<file path="config.mk">
export PLATFORM = asap7
export DESIGN_NAME = multicycle_control_fsm_flat
export DESIGN_NICKNAME = d
export VERILOG_FILES = /design/src/rtl/multicycle_control_fsm_pkg.sv /design/src/rtl/multicycle_control_fsm_if.sv /design/src/rtl/multicycle_control_fsm_alu_func_decode.sv /design/src/rtl/multicycle_control_fsm.sv /design/src/flat_wrapper.sv
export SDC_FILE = /design/constraint.sdc
export NUM_CORES = 1
export LEC_CHECK = 0
export BUFFER_PORTS_ARGS = -buffer_cell BUFx2_ASAP7_75t_R
export CAP_MARGIN = 15
export CORE_ASPECT_RATIO = 0.75
export CORE_UTILIZATION = 54
export CORNER = WC
export CTS_BUF_LIST = BUFx2_ASAP7_75t_R
export CTS_CLUSTER_SIZE = 10
export DETAILED_ROUTE_END_ITERATION = 7
export PLACE_DENSITY = 0.78
export SLEW_MARGIN = 20
export SYNTH_ARGS = -nofsm -noshare
export SYNTH_HDL_FRONTEND = slang
export SYNTH_HIERARCHICAL = 1
export SYNTH_MINIMUM_KEEP_SIZE = 0
export SYNTH_SLANG_ARGS = --single-unit
</file>
<file path="constraint.sdc">
# times in ps, capacitances in fF
create_clock -name clk -period 640 [get_ports clk]
set_input_delay 32 -clock clk [delete_from_list [all_inputs] [get_ports clk]]
set_output_delay 32 -clock clk [all_outputs]
set_load 0.5 [all_outputs]
</file>
<file path="src/rtl/multicycle_control_fsm_pkg.sv">
// Shared constants and types for the multi-cycle MIPS-subset controller:
// opcode/func fields, ALU operation codes, state encoding, mux encodings.
package mips_ctrl_pkg;

   localparam logic [5:0] OP_RTYPE = 6'b000000;
   localparam logic [5:0] OP_ADDI  = 6'b001000;
   localparam logic [5:0] OP_LW    = 6'b100011;
   localparam logic [5:0] OP_SW    = 6'b101011;
   localparam logic [5:0] OP_BEQ   = 6'b000100;
   localparam logic [5:0] OP_J     = 6'b000010;

   localparam logic [5:0] FUNC_ADD = 6'b100000;
   localparam logic [5:0] FUNC_SUB = 6'b100010;
   localparam logic [5:0] FUNC_AND = 6'b100100;
   localparam logic [5:0] FUNC_OR  = 6'b100101;
   localparam logic [5:0] FUNC_SLT = 6'b101010;
   localparam logic [5:0] FUNC_NOP = 6'b000000;

   localparam logic [3:0] ALU_ADD  = 4'b0000;
   localparam logic [3:0] ALU_SUB  = 4'b0001;
   localparam logic [3:0] ALU_AND  = 4'b0010;
   localparam logic [3:0] ALU_SLT  = 4'b0100;
   localparam logic [3:0] ALU_OR   = 4'b0101;
   localparam logic [3:0] ALU_PASS = 4'b1111;

   typedef enum logic [3:0] {
      S_IDLE      = 4'hF,
      S_FETCH     = 4'h0,
      S_DECODE    = 4'h1,
      S_MEM_ADDR  = 4'h2,
      S_MEM_RD    = 4'h3,
      S_MEM_WB    = 4'h4,
      S_MEM_WR    = 4'h5,
      S_R_EXEC    = 4'h6,
      S_R_WB      = 4'h7,
      S_BRANCH    = 4'h8,
      S_JUMP      = 4'h9,
      S_ADDI_EXEC = 4'hA,
      S_ADDI_WB   = 4'hB
   } state_e;

   typedef enum logic [1:0] {
      SRCB_REGB    = 2'd0,
      SRCB_FOUR    = 2'd1,
      SRCB_IMM     = 2'd2,
      SRCB_IMM_SH2 = 2'd3
   } alu_src_b_e;

   typedef enum logic [1:0] {
      PCSRC_ALU    = 2'd0,
      PCSRC_ALUOUT = 2'd1,
      PCSRC_JUMP   = 2'd2
   } pc_source_e;

endpackage

</file>
<file path="src/rtl/multicycle_control_fsm_if.sv">
// Bundle between instruction register / memory handshake and the controller
// strobes. master = IR/memory side, slave = controller.
interface multicycle_control_fsm_if #(
   parameter int unsigned CNT_W = 32
);
   logic [5:0]       op_in;
   logic [5:0]       func_in;
   logic             mem_ready;
   logic             pc_write;
   logic             pc_write_cond;
   logic             i_or_d;
   logic             mem_read;
   logic             mem_write;
   logic             ir_write;
   logic             mem_to_reg;
   logic             reg_dst;
   logic             reg_write;
   logic             alu_src_a;
   logic [1:0]       alu_src_b;
   logic [1:0]       pc_source;
   logic [3:0]       alu_cntrl;
   logic             illegal_op;
   logic [3:0]       state_out;
   logic [CNT_W-1:0] instr_count;

   modport master (
      output op_in, func_in, mem_ready,
      input  pc_write, pc_write_cond, i_or_d, mem_read, mem_write, ir_write,
             mem_to_reg, reg_dst, reg_write, alu_src_a, alu_src_b, pc_source,
             alu_cntrl, illegal_op, state_out, instr_count
   );

   modport slave (
      input  op_in, func_in, mem_ready,
      output pc_write, pc_write_cond, i_or_d, mem_read, mem_write, ir_write,
             mem_to_reg, reg_dst, reg_write, alu_src_a, alu_src_b, pc_source,
             alu_cntrl, illegal_op, state_out, instr_count
   );
endinterface

</file>
<file path="src/rtl/multicycle_control_fsm_alu_func_decode.sv">
// R-type function field to ALU operation; valid_o is low for unsupported funcs.
module alu_func_decode
   import mips_ctrl_pkg::*;
(
   input  logic [5:0] func_i,
   output logic [3:0] alu_cntrl_o,
   output logic       valid_o
);

   always_comb begin
      alu_cntrl_o = ALU_PASS;
      valid_o     = 1'b1;
      unique case (func_i)
         FUNC_ADD: alu_cntrl_o = ALU_ADD;
         FUNC_SUB: alu_cntrl_o = ALU_SUB;
         FUNC_AND: alu_cntrl_o = ALU_AND;
         FUNC_OR:  alu_cntrl_o = ALU_OR;
         FUNC_SLT: alu_cntrl_o = ALU_SLT;
         default:  valid_o     = 1'b0;
      endcase
   end

endmodule

</file>
<file path="src/rtl/multicycle_control_fsm.sv">
// Moore sequencing controller for the shared-ALU multi-cycle datapath; stalls
// on mem_ready in memory states and counts retired instructions.
module multicycle_control_fsm
   import mips_ctrl_pkg::*;
#(
   parameter int unsigned CNT_W = 32
) (
   input  logic                      clk,
   input  logic                      reset_n,
   multicycle_control_fsm_if.slave   bus
);

   state_e           state_q, state_d;
   logic             is_sw_q, is_sw_d;
   logic [CNT_W-1:0] count_q;
   logic             retire;
   logic             func_valid;
   logic [3:0]       r_alu;

   alu_func_decode u_func_dec (
      .func_i      (bus.func_in),
      .alu_cntrl_o (r_alu),
      .valid_o     (func_valid)
   );

   always_ff @(posedge clk or negedge reset_n) begin
      if (!reset_n) begin
         state_q <= S_IDLE;
         is_sw_q <= 1'b0;
         count_q <= '0;
      end else begin
         state_q <= state_d;
         is_sw_q <= is_sw_d;
         if (retire) count_q <= count_q + 1'b1;
      end
   end

   always_comb begin
      state_d           = state_q;
      is_sw_d           = is_sw_q;
      retire            = 1'b0;
      bus.pc_write      = 1'b0;
      bus.pc_write_cond = 1'b0;
      bus.i_or_d        = 1'b0;
      bus.mem_read      = 1'b0;
      bus.mem_write     = 1'b0;
      bus.ir_write      = 1'b0;
      bus.mem_to_reg    = 1'b0;
      bus.reg_dst       = 1'b0;
      bus.reg_write     = 1'b0;
      bus.alu_src_a     = 1'b0;
      bus.alu_src_b     = SRCB_REGB;
      bus.pc_source     = PCSRC_ALU;
      bus.alu_cntrl     = ALU_PASS;
      bus.illegal_op    = 1'b0;

      unique case (state_q)
         S_IDLE: state_d = S_FETCH;

         S_FETCH: begin
            bus.mem_read  = 1'b1;
            bus.alu_src_b = SRCB_FOUR;
            bus.alu_cntrl = ALU_ADD;
            if (bus.mem_ready) begin
               bus.ir_write = 1'b1;
               bus.pc_write = 1'b1;
               state_d      = S_DECODE;
            end
         end

         S_DECODE: begin
            bus.alu_src_b = SRCB_IMM_SH2;
            bus.alu_cntrl = ALU_ADD;
            state_d       = S_FETCH;
            // LW/SW choice is latched here so MEM_ADDR never looks at op_in.
            unique case (bus.op_in)
               OP_LW:   begin state_d = S_MEM_ADDR; is_sw_d = 1'b0; end
               OP_SW:   begin state_d = S_MEM_ADDR; is_sw_d = 1'b1; end
               OP_BEQ:  state_d = S_BRANCH;
               OP_J:    state_d = S_JUMP;
               OP_ADDI: state_d = S_ADDI_EXEC;
               OP_RTYPE: begin
                  if (bus.func_in == FUNC_NOP) retire = 1'b1;
                  else if (func_valid)         state_d = S_R_EXEC;
                  else                         bus.illegal_op = 1'b1;
               end
               default: bus.illegal_op = 1'b1;
            endcase
         end

         S_MEM_ADDR: begin
            bus.alu_src_a = 1'b1;
            bus.alu_src_b = SRCB_IMM;
            bus.alu_cntrl = ALU_ADD;
            state_d       = is_sw_q ? S_MEM_WR : S_MEM_RD;
         end

         S_MEM_RD: begin
            bus.mem_read = 1'b1;
            bus.i_or_d   = 1'b1;
            if (bus.mem_ready) state_d = S_MEM_WB;
         end

         S_MEM_WB: begin
            bus.reg_write  = 1'b1;
            bus.mem_to_reg = 1'b1;
            retire         = 1'b1;
            state_d        = S_FETCH;
         end

         S_MEM_WR: begin
            bus.mem_write = 1'b1;
            bus.i_or_d    = 1'b1;
            if (bus.mem_ready) begin
               retire  = 1'b1;
               state_d = S_FETCH;
            end
         end

         S_R_EXEC: begin
            bus.alu_src_a = 1'b1;
            bus.alu_cntrl = r_alu;
            state_d       = S_R_WB;
         end

         S_R_WB: begin
            bus.reg_write = 1'b1;
            bus.reg_dst   = 1'b1;
            retire        = 1'b1;
            state_d       = S_FETCH;
         end

         S_BRANCH: begin
            bus.alu_src_a     = 1'b1;
            bus.alu_cntrl     = ALU_SUB;
            bus.pc_write_cond = 1'b1;
            bus.pc_source     = PCSRC_ALUOUT;
            retire            = 1'b1;
            state_d           = S_FETCH;
         end

         S_JUMP: begin
            bus.pc_write  = 1'b1;
            bus.pc_source = PCSRC_JUMP;
            retire        = 1'b1;
            state_d       = S_FETCH;
         end

         S_ADDI_EXEC: begin
            bus.alu_src_a = 1'b1;
            bus.alu_src_b = SRCB_IMM;
            bus.alu_cntrl = ALU_ADD;
            state_d       = S_ADDI_WB;
         end

         S_ADDI_WB: begin
            bus.reg_write = 1'b1;
            retire        = 1'b1;
            state_d       = S_FETCH;
         end

         default: state_d = S_IDLE;
      endcase
   end

   assign bus.state_out   = state_q;
   assign bus.instr_count = count_q;

endmodule

</file>
<file path="src/flat_wrapper.sv">
// flat-port wrapper written by rule: the top's interface ports become plain ports
module multicycle_control_fsm_flat import mips_ctrl_pkg::*;
#(
   parameter int unsigned CNT_W = 32
)
  (clk, reset_n, bus_op_in, bus_func_in, bus_mem_ready, bus_pc_write, bus_pc_write_cond, bus_i_or_d, bus_mem_read, bus_mem_write, bus_ir_write, bus_mem_to_reg, bus_reg_dst, bus_reg_write, bus_alu_src_a, bus_alu_src_b, bus_pc_source, bus_alu_cntrl, bus_illegal_op, bus_state_out, bus_instr_count);
  multicycle_control_fsm_if #(.CNT_W(CNT_W)) bus_i ();
  input  logic clk;
  input  logic reset_n;
  input wire logic [$bits(bus_i.op_in)-1:0] bus_op_in;
  input wire logic [$bits(bus_i.func_in)-1:0] bus_func_in;
  input wire logic [$bits(bus_i.mem_ready)-1:0] bus_mem_ready;
  output wire logic [$bits(bus_i.pc_write)-1:0] bus_pc_write;
  output wire logic [$bits(bus_i.pc_write_cond)-1:0] bus_pc_write_cond;
  output wire logic [$bits(bus_i.i_or_d)-1:0] bus_i_or_d;
  output wire logic [$bits(bus_i.mem_read)-1:0] bus_mem_read;
  output wire logic [$bits(bus_i.mem_write)-1:0] bus_mem_write;
  output wire logic [$bits(bus_i.ir_write)-1:0] bus_ir_write;
  output wire logic [$bits(bus_i.mem_to_reg)-1:0] bus_mem_to_reg;
  output wire logic [$bits(bus_i.reg_dst)-1:0] bus_reg_dst;
  output wire logic [$bits(bus_i.reg_write)-1:0] bus_reg_write;
  output wire logic [$bits(bus_i.alu_src_a)-1:0] bus_alu_src_a;
  output wire logic [$bits(bus_i.alu_src_b)-1:0] bus_alu_src_b;
  output wire logic [$bits(bus_i.pc_source)-1:0] bus_pc_source;
  output wire logic [$bits(bus_i.alu_cntrl)-1:0] bus_alu_cntrl;
  output wire logic [$bits(bus_i.illegal_op)-1:0] bus_illegal_op;
  output wire logic [$bits(bus_i.state_out)-1:0] bus_state_out;
  output wire logic [$bits(bus_i.instr_count)-1:0] bus_instr_count;
  assign bus_i.op_in = bus_op_in;
  assign bus_i.func_in = bus_func_in;
  assign bus_i.mem_ready = bus_mem_ready;
  assign bus_pc_write = bus_i.pc_write;
  assign bus_pc_write_cond = bus_i.pc_write_cond;
  assign bus_i_or_d = bus_i.i_or_d;
  assign bus_mem_read = bus_i.mem_read;
  assign bus_mem_write = bus_i.mem_write;
  assign bus_ir_write = bus_i.ir_write;
  assign bus_mem_to_reg = bus_i.mem_to_reg;
  assign bus_reg_dst = bus_i.reg_dst;
  assign bus_reg_write = bus_i.reg_write;
  assign bus_alu_src_a = bus_i.alu_src_a;
  assign bus_alu_src_b = bus_i.alu_src_b;
  assign bus_pc_source = bus_i.pc_source;
  assign bus_alu_cntrl = bus_i.alu_cntrl;
  assign bus_illegal_op = bus_i.illegal_op;
  assign bus_state_out = bus_i.state_out;
  assign bus_instr_count = bus_i.instr_count;
  multicycle_control_fsm #(.CNT_W(CNT_W)) u_core (.clk(clk), .reset_n(reset_n), .bus(bus_i));
endmodule
</file>
Word level (Yosys, flattened, before mapping)
Index checks and enable logic that the tools add are counted.
{ "word_totals": {"regBits": 37, "in_bits": 15, "wordCells": 78} }
{ "classes": {"add_sub_neg": 1, "n_eq_ne": 25, "mux": 32, "reduce_logical": 17} }
{ "op_table": {"columns": ["op", "count"], "rows": [
  ["6-bit equality test, second input constant", 7],
  ["4-bit case mux with 5 select lines", 2],
  ["32-bit by 1-bit adder with 32-bit output, second input constant", 1],
  ["4-bit case mux with 8 select lines", 1],
  ["4-bit equality test, second input constant", 5],
  ["4-bit by 3-bit equality test with 1-bit output, second input constant", 4],
  ["1-bit two-way mux", 16],
  ["4-bit two-way mux", 4],
  ["5-bit OR reduction", 3],
  ["6-bit logical NOT", 2],
  ["4-bit case mux with 3 select lines", 1],
  ["4-bit by 2-bit equality test with 1-bit output, second input constant", 2],
  ["2-bit OR reduction", 4],
  ["4-bit OR reduction", 2],
  ["6-bit by 2-bit equality test with 1-bit output, second input constant", 1],
  ["6-bit by 3-bit equality test with 1-bit output, second input constant", 1],
  ["6-bit by 4-bit equality test with 1-bit output, second input constant", 1],
  ["3-bit two-way mux", 2],
  ["2-bit inequality test, second input constant", 3],
  ["1-bit case mux with 2 select lines", 3],
  ["2-bit case mux with 3 select lines", 1],
  ["6-bit OR reduction", 1],
  ["4-bit by 1-bit equality test with 1-bit output, second input constant", 1],
  ["4-bit logical NOT", 1],
  ["other kinds (6)", 6]
]} }

Longest topological paths before layout
Gate-level depths: netlist (run 1).
{ "logic_depth": {"ltp_word": 7, "depth_mapped": 8, "ltp_nobuf": 7} }

Cells and area by module
The synthesis (run 1) kept the hierarchy.
{ "by_module_without_submodules": {"columns": ["mod", "instances", "cells_each", "area_per_inst_um2", "seq_area_each_um2"], "rows": [
  ["multicycle_control_fsm", 1, 259, 35.502, 14.026],
  ["alu_func_decode", 1, 18, 1.589, 0.000]
]} }

Least setup slack after synthesis (run 1)
No wires, ideal clock.
{ "synth_timing": {"kind": "flip-flop to flip-flop", "start": "register u_core.count_q[9], in the netlist u_core/bus.instr_count[9]", "end": "register u_core.count_q[17], in the netlist u_core/bus.instr_count[17]", "setup_ps": 34.2, "arrival_time_ps": 461.6, "required_time_ps": 605.8, "slack_ps": 144.2, "stages_incl_launch_ff": 7, "path_cell_list": "DFFASRHQNx1 > OR4x1 > OR3x1 > OR5x1 > AO21x1 > OR3x1 > XNOR2x2"} }
{ "synth_via": {"elab_chain_cells": 1} }
{ "synth_lines": {"columns": ["item", "line_no", "text"], "rows": [
  ["from (decl)", "multicycle_control_fsm.sv:15", "logic [CNT_W-1:0] count_q;"],
  ["from (signal assigned)", "multicycle_control_fsm.sv:34", "if (retire) count_q <= count_q + 1'b1;"],
  ["32-bit by 1-bit adder with 32-bit output", "multicycle_control_fsm.sv:34", null]
]} }
Every way passes these cells.
A chain may end at the register's enable or synchronous reset.

Worst setup path after layout (run 1)
{ "layout_timing": {"start": "register u_core.state_q[3], in the netlist u_core/bus.state_out[3]", "end": "register u_core.count_q[22], in the netlist u_core/bus.instr_count[22]"} }
{ "layout_via": {"elab_chain_cells": 3, "word_cells_on_any_way": 9} }
{ "layout_lines": {"columns": ["item", "line_no", "text"], "rows": [
  ["from (decl)", "multicycle_control_fsm.sv:13", "state_e state_q, state_d;"],
  ["from (signal assigned)", "multicycle_control_fsm.sv:32", "state_q <= state_d;"],
  ["4-bit by 3-bit equality test with 1-bit output / 4-bit equality test (equally long branches)", "multicycle_control_fsm.sv:57", "unique case (state_q)"],
  ["5-bit OR reduction (no line)", null, null],
  ["1-bit case mux with 3 select lines *", "multicycle_control_fsm.sv:57", null]
]} }
Mark *: on every way between the ends. The rest lies on a longest branch, timed or not.

==> tab_implementation.tex, run 1 <==
\begin{tabular}{lr}
\hline
Metric & Value \\
\hline
\multicolumn{2}{l}{\textbf{Run status}} \\
Status & finished clean \\
\multicolumn{2}{l}{\textbf{Power}} \\
Worst-case vdd ir drop & 1.81 mV \\
Overall power after layout & 224 uW \\
Static leakage power & 509 nW \\
Areal power density over the cells & just under 5000 nW/um2 \\
\multicolumn{2}{l}{\textbf{Synthesis}} \\
Number of storage elements in the synthesis netlist & 37 \\
Top cells by instance count after synthesis & 45 x INVx1\_ASAP7\_75t\_R, 37 x DFFASRHQNx1\_ASAP7\_75t\_R, 25 x OR3x1\_ASAP7\_75t\_R \\
Leading cell type by number of instances after synthesis & INVx1\_ASAP7\_75t\_R \\
Area leader, netlist & DFFASRHQNx1\_ASAP7\_75t\_R \\
Synth cell types & 34 \\
Post-synthesis sequential area ratio & a little under two fifths \\
Number of warnings printed during yosys synthesis & 34 \\
Largest cells by area after synthesis & DFFASRHQNx1\_ASAP7\_75t\_R 38\%, XNOR2x2\_ASAP7\_75t\_R 9.1\%, OR3x1\_ASAP7\_75t\_R 5.9\%, INVx1\_ASAP7\_75t\_R 5.3\%, XNOR2x1\_ASAP7\_75t\_R 4.7\% \\
Syn avg cell area & roughly 0.13 um2 \\
Most used flip-flop cell after synthesis & DFFASRHQNx1\_ASAP7\_75t\_R \\
Combined area of all synthesized cells & roughly 37 um2 \\
Async set-or-reset flop fraction in the synthesized netlist & 100\% \\
Area share of the largest cell type after synthesis & a little under two fifths \\
Instance count of the mapped netlist & 277 \\
\multicolumn{2}{l}{\textbf{Setup path}} \\
Max stage delay cell, worst path & DFFASRHQNx1\_ASAP7\_75t\_R \\
Critical path start-end classification & register to register \\
Internal reg-to-reg setup slack & 95 ps \\
Crit path launch type & register \\
Critical path required time & 693 ps \\
Signal arrival time at the worst endpoint & approximately 600 ps \\
FF-to-FF Start & u\_core/bus.state\_out[3] \\
Reg2Reg Capture Point & u\_core/bus.instr\_count[22] \\
CP max stage delay & 138 ps \\
Critical path cell sequence & BUFx2, AND4x1, OR4x2, AO21x2, OR5x1, XNOR2x2 \\
Setup crit start & u\_core/bus.state\_out[3] \\
Crit end category & register \\
Maximum fanout count along the critical path & 18 \\
Worst r2r path cells & 6 \\
\multicolumn{2}{l}{\textbf{Routing}} \\
Number of DRC violations after detailed routing & 0 \\
Routed Wire Length & roughly 700 um \\
Number of optimization iterations in the first detailed-route pass & 4 \\
Wirelength per Cell & 1.61 um \\
DRT iter0 DRCs & about 60 \\
DR vias/cell & 6.49 \\
Via count & about 2900 \\
Number of routed nets with antenna violations & 0 \\
\multicolumn{2}{l}{\textbf{Timing}} \\
RSZ-0062 raised after global routing & no \\
Endpoints failing setup & 0 \\
Min setup slack post-route & approximately 95 ps \\
Maximum clock skew at final layout & 9.12 ps \\
Number of failing hold endpoints at the final stage & 0 \\
Worst relative slew slack & 45.6\% \\
Final-report max-slew violation count & 0 \\
Final min period & approximately 550 ps \\
Worst Max-Slew Pin Slew & 174 ps \\
Hold Worst Slack & 16.8 ps \\
Setup TNS & 0 ps \\
Max Clock Freq & 1830 MHz \\
Share of the cycle needed by the critical path after routing & 85.2\% \\
\multicolumn{2}{l}{\textbf{Floorplan}} \\
Site row count & 26 \\
Die extent in y & $\sim$9 um \\
Number of primary I/O pins & 70 \\
Width of the die & roughly 12 um \\
Initial cell density of the core & a little under three fifths \\
Die outline area & 106 um2 \\
Floorplan Core Area & 66.7 um2 \\
\multicolumn{2}{l}{\textbf{Clocking}} \\
Clock tree from TritonCTS & built \\
CTS H-tree depth & 2 \\
Clock slew seen by the registers of the worst setup and hold paths & 51 ps \\
Post-CTS setup buffer count & 0 \\
Count of instances resized after the clock tree is built & 0 \\
Root buffer selected by CTS & BUFx2\_ASAP7\_75t\_R \\
Total clock buffers created by CTS & 5 \\
Clock latency at the later pin of the worst-skew pair & slightly below 80 ps \\
Clock Sink Count & 37 \\
Number of hold buffers added after cts & 4 \\
Clock tree buffer depth & 2 \\
\multicolumn{2}{l}{\textbf{Min path}} \\
Hold Startpoint & bus\_op\_in[5] \\
Hold-critical path endpoint & u\_core/bus.state\_out[3] \\
Min-delay worst type & input port to register \\
Worst hold stages & 4 \\
\multicolumn{2}{l}{\textbf{Global routing}} \\
Global-route wire length before repair & between 1000 and 1500 um \\
Total overflow reported by the global router & 0 \\
Global Route Usage Sum & slightly above 8\% \\
Maximum number of pins on one net before global-route repair & 27 \\
Vias in the first global route & between 2000 and 3000 \\
\multicolumn{2}{l}{\textbf{Placement}} \\
Placer congestion estimate & 0.563 \\
Worst slack at placement & just over 100 ps \\
Post-DP HPWL & $\sim$580 um \\
Port Buffer Count & 69 \\
\multicolumn{2}{l}{\textbf{Final layout}} \\
Register area & 14.0 um2 \\
Number of antenna cells inserted & 0 \\
Layout fillers & between 400 and 500 \\
Fin util & between 60\% and 70\% \\
Fraction of layout cells with a size suffix above 1 & 40.8\% \\
Nets & roughly 400 \\
Area growth from synthesis to layout & 22.7\% \\
Area of the multi-input gates & just under 20 um2 \\
\multicolumn{2}{l}{\textbf{Run}} \\
Number of max-cap violations & 0 \\
\hline
\end{tabular}
## flip-flops by register name, indices dropped and copies added (netlist names)
signal and count:
u_core/is_sw_q 1, u_core/bus.state_out 4, u_core/bus.instr_count 32
## per-layer routing
layer  wire (um)  global-route usage, %  vias up
M7             0                      0        -
M6             0                      0        0
M5            33                   2.92        0
M4            91                   3.31       47
M3           321                   14.3      216
M2           265                   20.1     1505
M1             -                      -     1102
## through the flow
step	cell area, um2	cells
floorplan	38.7	313
global placement	44.7	430
detailed placement	44.7	430
CTS	45.5	442
global route	45.5	442
finish	45.5	442
## worst max path at each step
stage                                       to
floorplan           u_core/bus.instr_count[17]
finish              u_core/bus.instr_count[22]
CTS                 u_core/bus.instr_count[22]
global placement    u_core/bus.instr_count[22]
detailed placement  u_core/bus.instr_count[22]
global route        u_core/bus.instr_count[24]
## cells by family after synthesis
family	synth area share, %
flops	37.8
xor+xnor	14.2
simple gates	27.8
buf+inv	8.92
other cells	0.118
compound gates	11.1
## cell type report
type,count,area share [%]
multi-input cells,179,43.3
flip-flops and latches,37,30.8
repair buffers,80,12.8
inverters,49,4.93
tie cells,37,3.56
well taps,52,3.33
clock buffers,5,0.801
clock inverters,3,0.448
## power by group
part | switching, mW | total, mW | internal, mW
clock network | 0.0176 | 0.0252 | 0.00758
logic | 0.0555 | 0.126 | 0.0698
registers | 0.0119 | 0.0727 | 0.0608
## placed cells by master (no fill, tap or decap), types with 13 or more instances in the layout
| cell type | count |
|---|---|
| AO21x1_ASAP7_75t_R | 13 |
| BUFx2_ASAP7_75t_R | 85 |
| DFFASRHQNx1_ASAP7_75t_R | 37 |
| INVx1_ASAP7_75t_R | 45 |
| OA21x2_ASAP7_75t_R | 13 |
| OR3x1_ASAP7_75t_R | 25 |
| OR4x1_ASAP7_75t_R | 14 |
| TIEHIx1_ASAP7_75t_R | 37 |
| XNOR2x2_ASAP7_75t_R | 21 |
## worst max-delay path, delay by kind of cell (launching register included)
family                    cells  cell delay (ps)
xor gates and xnor gates      1               46
and+or+nand+nor               3              192
DFF                           1              138
buffers and inverters         1               65
AOI/OAI and AO/OA             1               79
No activity file was read; power rests on OpenSTA's default activity.
==> run 2, diff against run 1 <==
--- a/config.mk
+++ b/config.mk
@@ -13,10 +13,8 @@
 export CTS_BUF_LIST = BUFx2_ASAP7_75t_R
 export CTS_CLUSTER_SIZE = 10
 export DETAILED_ROUTE_END_ITERATION = 7
-export PLACE_DENSITY = 0.78
+export PLACE_DENSITY = 0.79
 export SLEW_MARGIN = 20
 export SYNTH_ARGS = -nofsm -noshare
 export SYNTH_HDL_FRONTEND = slang
-export SYNTH_HIERARCHICAL = 1
-export SYNTH_MINIMUM_KEEP_SIZE = 0
 export SYNTH_SLANG_ARGS = --single-unit
==> constraint.sdc (replaced) <==
# times in ps, capacitances in fF
create_clock -name clk -period 640 [get_ports clk]
set_input_delay 64 -clock clk [delete_from_list [all_inputs] [get_ports clk]]
set_output_delay 64 -clock clk [all_outputs]
set_load 0.5 [all_outputs]
==> tab_implementation.tex, run 2 <==
\begin{tabular}{lr}
\hline
Metric & Value \\
\hline
\multicolumn{2}{l}{\textbf{Synthesis}} \\
Number of warnings printed during yosys synthesis & 1 (-97\%) \\
Largest cells by area after synthesis & DFFASRHQNx1\_ASAP7\_75t\_R 40\%, XNOR2x2\_ASAP7\_75t\_R 9.7\%, INVx1\_ASAP7\_75t\_R 5.8\%, OR4x1\_ASAP7\_75t\_R 5.6\%, OR3x1\_ASAP7\_75t\_R 5.0\% \\
Area leader, netlist & DFFASRHQNx1\_ASAP7\_75t\_R \\
Number of storage elements in the synthesis netlist & 37 (unchanged) \\
Leading cell type by number of instances after synthesis & INVx1\_ASAP7\_75t\_R \\
Top cells by instance count after synthesis & 46 x INVx1\_ASAP7\_75t\_R, 37 x DFFASRHQNx1\_ASAP7\_75t\_R, 21 x XNOR2x2\_ASAP7\_75t\_R \\
Syn avg cell area & 0.135 um2 (+1.0\%) \\
Most used flip-flop cell after synthesis & DFFASRHQNx1\_ASAP7\_75t\_R \\
Combined area of all synthesized cells & 34.8 um2 (-6.3\%) \\
Post-synthesis sequential area ratio & 40.3\% (+2.5 points) \\
Synth cell types & 30 (-12\%) \\
Async set-or-reset flop fraction in the synthesized netlist & 100\% (unchanged) \\
Instance count of the mapped netlist & 257 (-7.2\%) \\
Area share of the largest cell type after synthesis & 40.3\% (+2.5 points) \\
\multicolumn{2}{l}{\textbf{Setup path}} \\
Critical path required time & 697 ps (+4 ps) \\
Kind of cell adding the most delay to the critical path & simple AND/OR/NAND/NOR gates \\
FF-to-FF Start & u\_core.bus.state\_out[0] \\
Critical path cell sequence & OR3x1, OR5x1, AO21x1, BUFx3, OR4x1, XNOR2x2 \\
Crit end category & register \\
Reg2Reg Capture Point & u\_core.bus.instr\_count[23] \\
Critical path start-end classification & register to register \\
Setup crit start & u\_core.bus.state\_out[0] \\
Worst r2r path cells & 6 (unchanged) \\
Signal arrival time at the worst endpoint & 631 ps (+32 ps) \\
WP buf/inv & 1 (unchanged) \\
Crit path launch type & register \\
Internal reg-to-reg setup slack & 67 ps (-28 ps) \\
CP max stage delay & 144 ps (+6 ps) \\
Critical path capture point & u\_core.bus.instr\_count[23] \\
Number of cells on the critical path & 6 (unchanged) \\
Maximum fanout count along the critical path & 16 (-2) \\
Max stage delay cell, worst path & DFFASRHQNx1\_ASAP7\_75t\_R \\
\multicolumn{2}{l}{\textbf{Global routing}} \\
Vias in the first global route & 2466 (-6.8\%) \\
Global Route Usage Sum & 8.43\% (+0.19 points) \\
Global-route wire length before repair & 1110 um (-5.0\%) \\
Maximum number of pins on one net before global-route repair & 38 (+41\%) \\
Total overflow reported by the global router & 0 (unchanged) \\
\multicolumn{2}{l}{\textbf{Routing}} \\
Number of routed nets with antenna violations & 0 (unchanged) \\
Wirelength per Cell & 1.63 um (+1.2\%) \\
Number of optimization iterations in the first detailed-route pass & 3 (-1) \\
Routed Wire Length & 678 um (-4.8\%) \\
Via count & 2785 (-3.0\%) \\
Number of DRC violations after detailed routing & 0 (unchanged) \\
DR vias/cell & 6.69 (+3.1\%) \\
DRT iter0 DRCs & 54 (-11\%) \\
\multicolumn{2}{l}{\textbf{Placement}} \\
Post-DP HPWL & 543 um (-5.7\%) \\
Placer congestion estimate & 0.643 (+14\%) \\
Worst slack at placement & 75.8 ps (-26.6 ps) \\
Port Buffer Count & 69 (unchanged) \\
\multicolumn{2}{l}{\textbf{Power}} \\
Overall power after layout & 197 uW (-12\%) \\
Worst-case vdd ir drop & 2.15 mV (+19\%) \\
Static leakage power & 485 nW (-4.7\%) \\
Areal power density over the cells & 4590 nW/um2 (-6.7\%) \\
\multicolumn{2}{l}{\textbf{Clocking}} \\
CTS H-tree depth & 2 (unchanged) \\
Clock tree buffer depth & 2 (unchanged) \\
Clock slew seen by the registers of the worst setup and hold paths & 55 ps (+3 ps) \\
Clock Sink Count & 37 (unchanged) \\
Post-CTS setup buffer count & 0 (unchanged) \\
Total clock buffers created by CTS & 5 (unchanged) \\
Clock tree from TritonCTS & built \\
Root buffer selected by CTS & BUFx2\_ASAP7\_75t\_R \\
Clock latency at the later pin of the worst-skew pair & 82 ps (+4 ps) \\
\multicolumn{2}{l}{\textbf{Timing}} \\
Final min period & 573 ps (+27.8 ps) \\
Worst Max-Slew Pin Slew & 180 ps (+6.38 ps) \\
Share of the cycle needed by the critical path after routing & 89.5\% (+4.3 points) \\
Setup TNS & 0 ps (unchanged) \\
Max Clock Freq & 1740 MHz (-4.9\%) \\
Number of failing hold endpoints at the final stage & 0 (unchanged) \\
Endpoints failing setup & 0 (unchanged) \\
Maximum clock skew at final layout & 11.0 ps (+1.87 ps) \\
Min setup slack post-route & 66.9 ps (-27.8 ps) \\
Final-report max-slew violation count & 0 (unchanged) \\
Worst relative slew slack & 43.6\% (-2.0 points) \\
RSZ-0062 raised after global routing & no \\
\multicolumn{2}{l}{\textbf{Floorplan}} \\
Die extent in y & 8.95 um (-2.5\%) \\
Floorplan Core Area & 62.3 um2 (-6.6\%) \\
Initial cell density of the core & 55.8\% (+0.19 points) \\
Width of the die & 11.3 um (-2.6\%) \\
Number of primary I/O pins & 70 (unchanged) \\
Die outline area & 101 um2 (-5.0\%) \\
Site row count & 25 (-3.8\%) \\
\multicolumn{2}{l}{\textbf{Final layout}} \\
Nets & 380 (-5.9\%) \\
Leading cell type in the layout, fill and taps excluded & BUFx2\_ASAP7\_75t\_R \\
Area growth from synthesis to layout & 23.6\% \\
Number of flip-flops in the largest register & 32 (unchanged) \\
Number of antenna cells inserted & 0 (unchanged) \\
Highest-count cells in the layout ignoring fill and taps & 80 x BUFx2\_ASAP7\_75t\_R, 46 x INVx1\_ASAP7\_75t\_R, 37 x DFFASRHQNx1\_ASAP7\_75t\_R, 37 x TIEHIx1\_ASAP7\_75t\_R, 21 x XNOR2x2\_ASAP7\_75t\_R \\
Fraction of layout cells with a size suffix above 1 & 38.0\% (-2.8 points) \\
\multicolumn{2}{l}{\textbf{Run}} \\
Number of max-cap violations & 0 (unchanged) \\
\multicolumn{2}{l}{\textbf{Min path}} \\
Min-delay worst type & input port to asynchronous set/reset pin \\
\multicolumn{2}{l}{\textbf{Run status}} \\
Status & finished clean \\
\hline
\end{tabular}
[run 2: cell families (layout without fill, tap and decap cells)]
kind of cell	Yosys count	in the layout	share of synthesized area, %
simple gates	93	93	25.2
buf+inv	59	132	8.93
compound gates	37	37	11.4
flops	37	37	40.3
xor+xnor	29	29	13.6
fa+ha+maj	1	1	0.377
other cells	1	37	0.126
[run 2: through the flow]
stage	hold slack [ps]	instances	instance area [um2]	util, %
floorplan	21.2	293	36.3	-
global route	18.1	416	43.0	69.0
detailed placement	91.8	407	42.3	67.9
CTS	22.5	415	42.9	68.8
finish	20.3	416	43.0	69.0
global placement	90.4	407	42.3	67.9
[run 2: cell type report]
| class | instances | area, um2 |
|---|---|---|
| tie | 37 | 1.62 |
| clock inverter | 3 | 0.204 |
| tap | 50 | 1.46 |
| inverter | 47 | 2.07 |
| multi-input combinational | 160 | 17.6 |
| clock buffer | 5 | 0.365 |
| fill | 349 | 19.3 |
| sequential | 37 | 14.0 |
| timing repair buffer | 77 | 5.64 |
[run 2: how the worst min path moves through the flow]
stage | slack, ps | cells past startpoint | to
6_report | 20 | 2 | u_core.bus.instr_count[16]
5_1_grt | 18 | 3 | u_core.is_sw_q
4_1_cts | 23 | 3 | u_core.is_sw_q
3_5_place_dp | 92 | 1 | u_core.bus.instr_count[17]
3_3_place_gp | 90 | 1 | u_core.bus.instr_count[17]
2_1_floorplan | 21 | 0 | u_core.bus.state_out[0]
[run 2: where the power goes]
group	switching [mW]	internal, mW
Sequential	0.00898	0.0573
Clock	0.0187	0.00760
Combinational	0.0476	0.0565
[run 2: what timing repair did]
action / 4_1_cts / 5_1_grt
gates resized for setup: 0 / 0
hold buffers: 0 / 1
endpoints found under the hold margin: 0 / 12
setup endpoints to repair: 0 / 0
[run 2: routing by layer]
metal	vias up	wire length, um	global-route usage, %
M1	1030	-	-
M2	1486	248	21.1
M3	213	303	14.5
M4	56	86	3.41
M5	0	39	2.54
M6	0	0	0
M7	-	0	0
==> run 3, diff against run 2 <==
--- a/config.mk
+++ b/config.mk
@@ -8,12 +8,12 @@
 export BUFFER_PORTS_ARGS = -buffer_cell BUFx2_ASAP7_75t_R
 export CAP_MARGIN = 15
 export CORE_ASPECT_RATIO = 0.75
-export CORE_UTILIZATION = 54
+export CORE_UTILIZATION = 40
 export CORNER = WC
 export CTS_BUF_LIST = BUFx2_ASAP7_75t_R
 export CTS_CLUSTER_SIZE = 10
 export DETAILED_ROUTE_END_ITERATION = 7
-export PLACE_DENSITY = 0.79
+export PLACE_DENSITY = 0.61
 export SLEW_MARGIN = 20
 export SYNTH_ARGS = -nofsm -noshare
 export SYNTH_HDL_FRONTEND = slang
==> tab_implementation.tex, run 3 (synthesized netlist as in run 2, its figures left out) <==
\begin{tabular}{lr}
\hline
Metric & Value \\
\hline
\multicolumn{2}{l}{\textbf{Global routing}} \\
Vias in the first global route & 2447 (-0.77\%) \\
Most congested layer reported by global routing & M2 \\
Maximum number of pins on one net before global-route repair & 25 (-34\%) \\
Global-route M2 utilization & 16.4\% (-4.7 points) \\
Global-route wire length before repair & 1110 um (+0.36\%) \\
M3 demand-to-capacity share in global routing & 11.3\% (-3.3 points) \\
Fraction of M4 tracks used by global routing & 2.65\% (-0.77 points) \\
Global Route Usage Sum & 6.59\% (-1.8 points) \\
Total overflow reported by the global router & 0 (unchanged) \\
\multicolumn{2}{l}{\textbf{Floorplan}} \\
Number of primary I/O pins & 70 (unchanged) \\
Floorplan Core Area & 83.7 um2 (+34\%) \\
Site row count & 29 (+16\%) \\
Die outline area & 129 um2 (+28\%) \\
Width of the die & 12.8 um (+13\%) \\
Die extent in y & 10.1 um (+13\%) \\
Initial cell density of the core & 41.5\% (-14 points) \\
\multicolumn{2}{l}{\textbf{Setup path}} \\
Signal arrival time at the worst endpoint & 639 ps (+8 ps) \\
FF-to-FF Start & u\_core.bus.instr\_count[1] \\
Kind of cell adding the most delay to the critical path & simple AND/OR/NAND/NOR gates \\
WP buf/inv & 1 (unchanged) \\
Crit-path most repeated cell & OR4x1\_ASAP7\_75t\_R \\
Critical path required time & 691 ps (-6 ps) \\
Worst r2r path cells & 7 (+1) \\
Crit end category & register \\
Reg2Reg Capture Point & u\_core.bus.instr\_count[30] \\
Critical path cell sequence & OR4x1, OR4x1, OR5x1, AO21x1, BUFx2, OR4x1, XNOR2x2 \\
Max stage delay cell, worst path & DFFASRHQNx1\_ASAP7\_75t\_R \\
Maximum fanout count along the critical path & 19 (+3) \\
Internal reg-to-reg setup slack & 52 ps (-14 ps) \\
Critical path start-end classification & register to register \\
Crit path launch type & register \\
Setup crit start & u\_core.bus.instr\_count[1] \\
CP max stage delay & 116 ps (-28 ps) \\
Critical path capture point & u\_core.bus.instr\_count[30] \\
Number of cells on the critical path & 7 (+1) \\
\multicolumn{2}{l}{\textbf{Routing}} \\
Routed Wire Length & 699 um (+3.1\%) \\
Number of DRC violations after detailed routing & 0 (unchanged) \\
Via count & 2679 (-3.8\%) \\
Number of routed nets with antenna violations & 0 (unchanged) \\
Wirelength per Cell & 1.66 um (+1.6\%) \\
Number of optimization iterations in the first detailed-route pass & 2 (-1) \\
DR vias/cell & 6.35 (-5.2\%) \\
DRT iter0 DRCs & 65 (+20\%) \\
\multicolumn{2}{l}{\textbf{Run}} \\
Number of max-cap violations & 0 (unchanged) \\
\multicolumn{2}{l}{\textbf{Timing}} \\
Final-report max-slew violation count & 0 (unchanged) \\
Share of the cycle needed by the critical path after routing & 91.8\% (+2.2 points) \\
Worst Max-Slew Pin Slew & 171 ps (-9.55 ps) \\
Worst relative slew slack & 46.6\% (+3.0 points) \\
Final min period & 588 ps (+14.4 ps) \\
Setup TNS & 0 ps (unchanged) \\
Maximum clock skew at final layout & 8.38 ps (-2.62 ps) \\
Endpoints failing setup & 0 (unchanged) \\
Min setup slack post-route & 52.5 ps (-14.4 ps) \\
Max Clock Freq & 1700 MHz (-2.5\%) \\
Number of failing hold endpoints at the final stage & 0 (unchanged) \\
RSZ-0062 raised after global routing & no \\
\multicolumn{2}{l}{\textbf{Placement}} \\
Placed cell areas & 42.5 um2 (+0.52\%) \\
Post-DP HPWL & 557 um (+2.5\%) \\
Placer congestion estimate & 0.533 (-17\%) \\
Worst slack at placement & 66.3 ps (-9.46 ps) \\
Placed Cells & 415 (+2.0\%) \\
Port Buffer Count & 69 (unchanged) \\
\multicolumn{2}{l}{\textbf{Clocking}} \\
Clock slew seen by the registers of the worst setup and hold paths & 53 ps (-2 ps) \\
CTS H-tree depth & 2 (unchanged) \\
Clock Sink Count & 37 (unchanged) \\
Total clock buffers created by CTS & 5 (unchanged) \\
Count of instances resized after the clock tree is built & 0 (unchanged) \\
Clock latency at the later pin of the worst-skew pair & 78 ps (-5 ps) \\
Number of hold buffers added after cts & 0 (unchanged) \\
Root buffer selected by CTS & BUFx2\_ASAP7\_75t\_R \\
Clock tree buffer depth & 2 (unchanged) \\
Post-CTS setup buffer count & 0 (unchanged) \\
Clock tree from TritonCTS & built \\
\multicolumn{2}{l}{\textbf{Final layout}} \\
Nets & 379 (-0.26\%) \\
Highest-count cells in the layout ignoring fill and taps & 82 x BUFx2\_ASAP7\_75t\_R, 46 x INVx1\_ASAP7\_75t\_R, 37 x DFFASRHQNx1\_ASAP7\_75t\_R, 37 x TIEHIx1\_ASAP7\_75t\_R, 21 x XNOR2x2\_ASAP7\_75t\_R \\
Leading cell type in the layout, fill and taps excluded & BUFx2\_ASAP7\_75t\_R \\
Number of antenna cells inserted & 0 (unchanged) \\
Fin util & 51.4\% (-18 points) \\
Cell area after layout & 43.0 um2 (+0.14\%) \\
Number of flip-flops in the largest register & 32 (unchanged) \\
Fraction of layout cells with a size suffix above 1 & 37.6\% (-0.34 points) \\
Area growth from synthesis to layout & 23.8\% \\
Final cell count without fillers & 422 (+1.4\%) \\
\multicolumn{2}{l}{\textbf{Power}} \\
Static leakage power & 482 nW (-0.64\%) \\
Worst-case vdd ir drop & 1.82 mV (-15\%) \\
Areal power density over the cells & 4500 nW/um2 (-1.9\%) \\
\multicolumn{2}{l}{\textbf{Run status}} \\
Status & finished clean \\
\multicolumn{2}{l}{\textbf{Min path}} \\
Min-delay worst type & input port to asynchronous set/reset pin \\
\hline
\end{tabular}
## run 3: where the power goes
| part | switching (mW) | total (mW) | internal [mW] |
|---|---|---|---|
| logic | 0.0471 | 0.103 | 0.0553 |
| clock network | 0.0167 | 0.0245 | 0.00778 |
| registers | 0.00909 | 0.0665 | 0.0573 |
## run 3: worst min path at each step
stage / from / end / slack, ps / cells after the start
floorplan: reset_n / u_core.bus.state_out[0] / 21 / 0
global placement: u_core.bus.instr_count[17] / u_core.bus.instr_count[17] / 92 / 1
detailed placement: u_core.bus.instr_count[17] / u_core.bus.instr_count[17] / 93 / 1
CTS: reset_n / u_core.bus.instr_count[21] / 7 / 1
global route: reset_n / u_core.bus.instr_count[20] / 2 / 1
finish: reset_n / u_core.bus.instr_count[20] / 4 / 1
## run 3: layout make-up
class / instances / area, um2
fill: 490 / 40.7
multi-input combinational: 160 / 17.6
sequential: 37 / 14.0
timing repair buffer: 76 / 5.54
inverter: 47 / 2.07
tap: 58 / 1.69
tie: 37 / 1.62
clock buffer: 6 / 0.437
clock inverter: 1 / 0.0583
## run 3: stage by stage
step	hold WS (ps)	power, mW
5_1_grt	1.52	0.202
6_report	4.20	0.194
2_1_floorplan	21.2	0.142
3_3_place_gp	91.7	0.171
4_1_cts	6.86	0.195
3_5_place_dp	92.7	0.172
## run 3: metal layers
metal | wire (um) | vias up
M7 | 0 | -
M6 | 0 | 0
M5 | 33 | 0
M4 | 59 | 46
M3 | 306 | 129
M2 | 300 | 1477
M1 | - | 1027
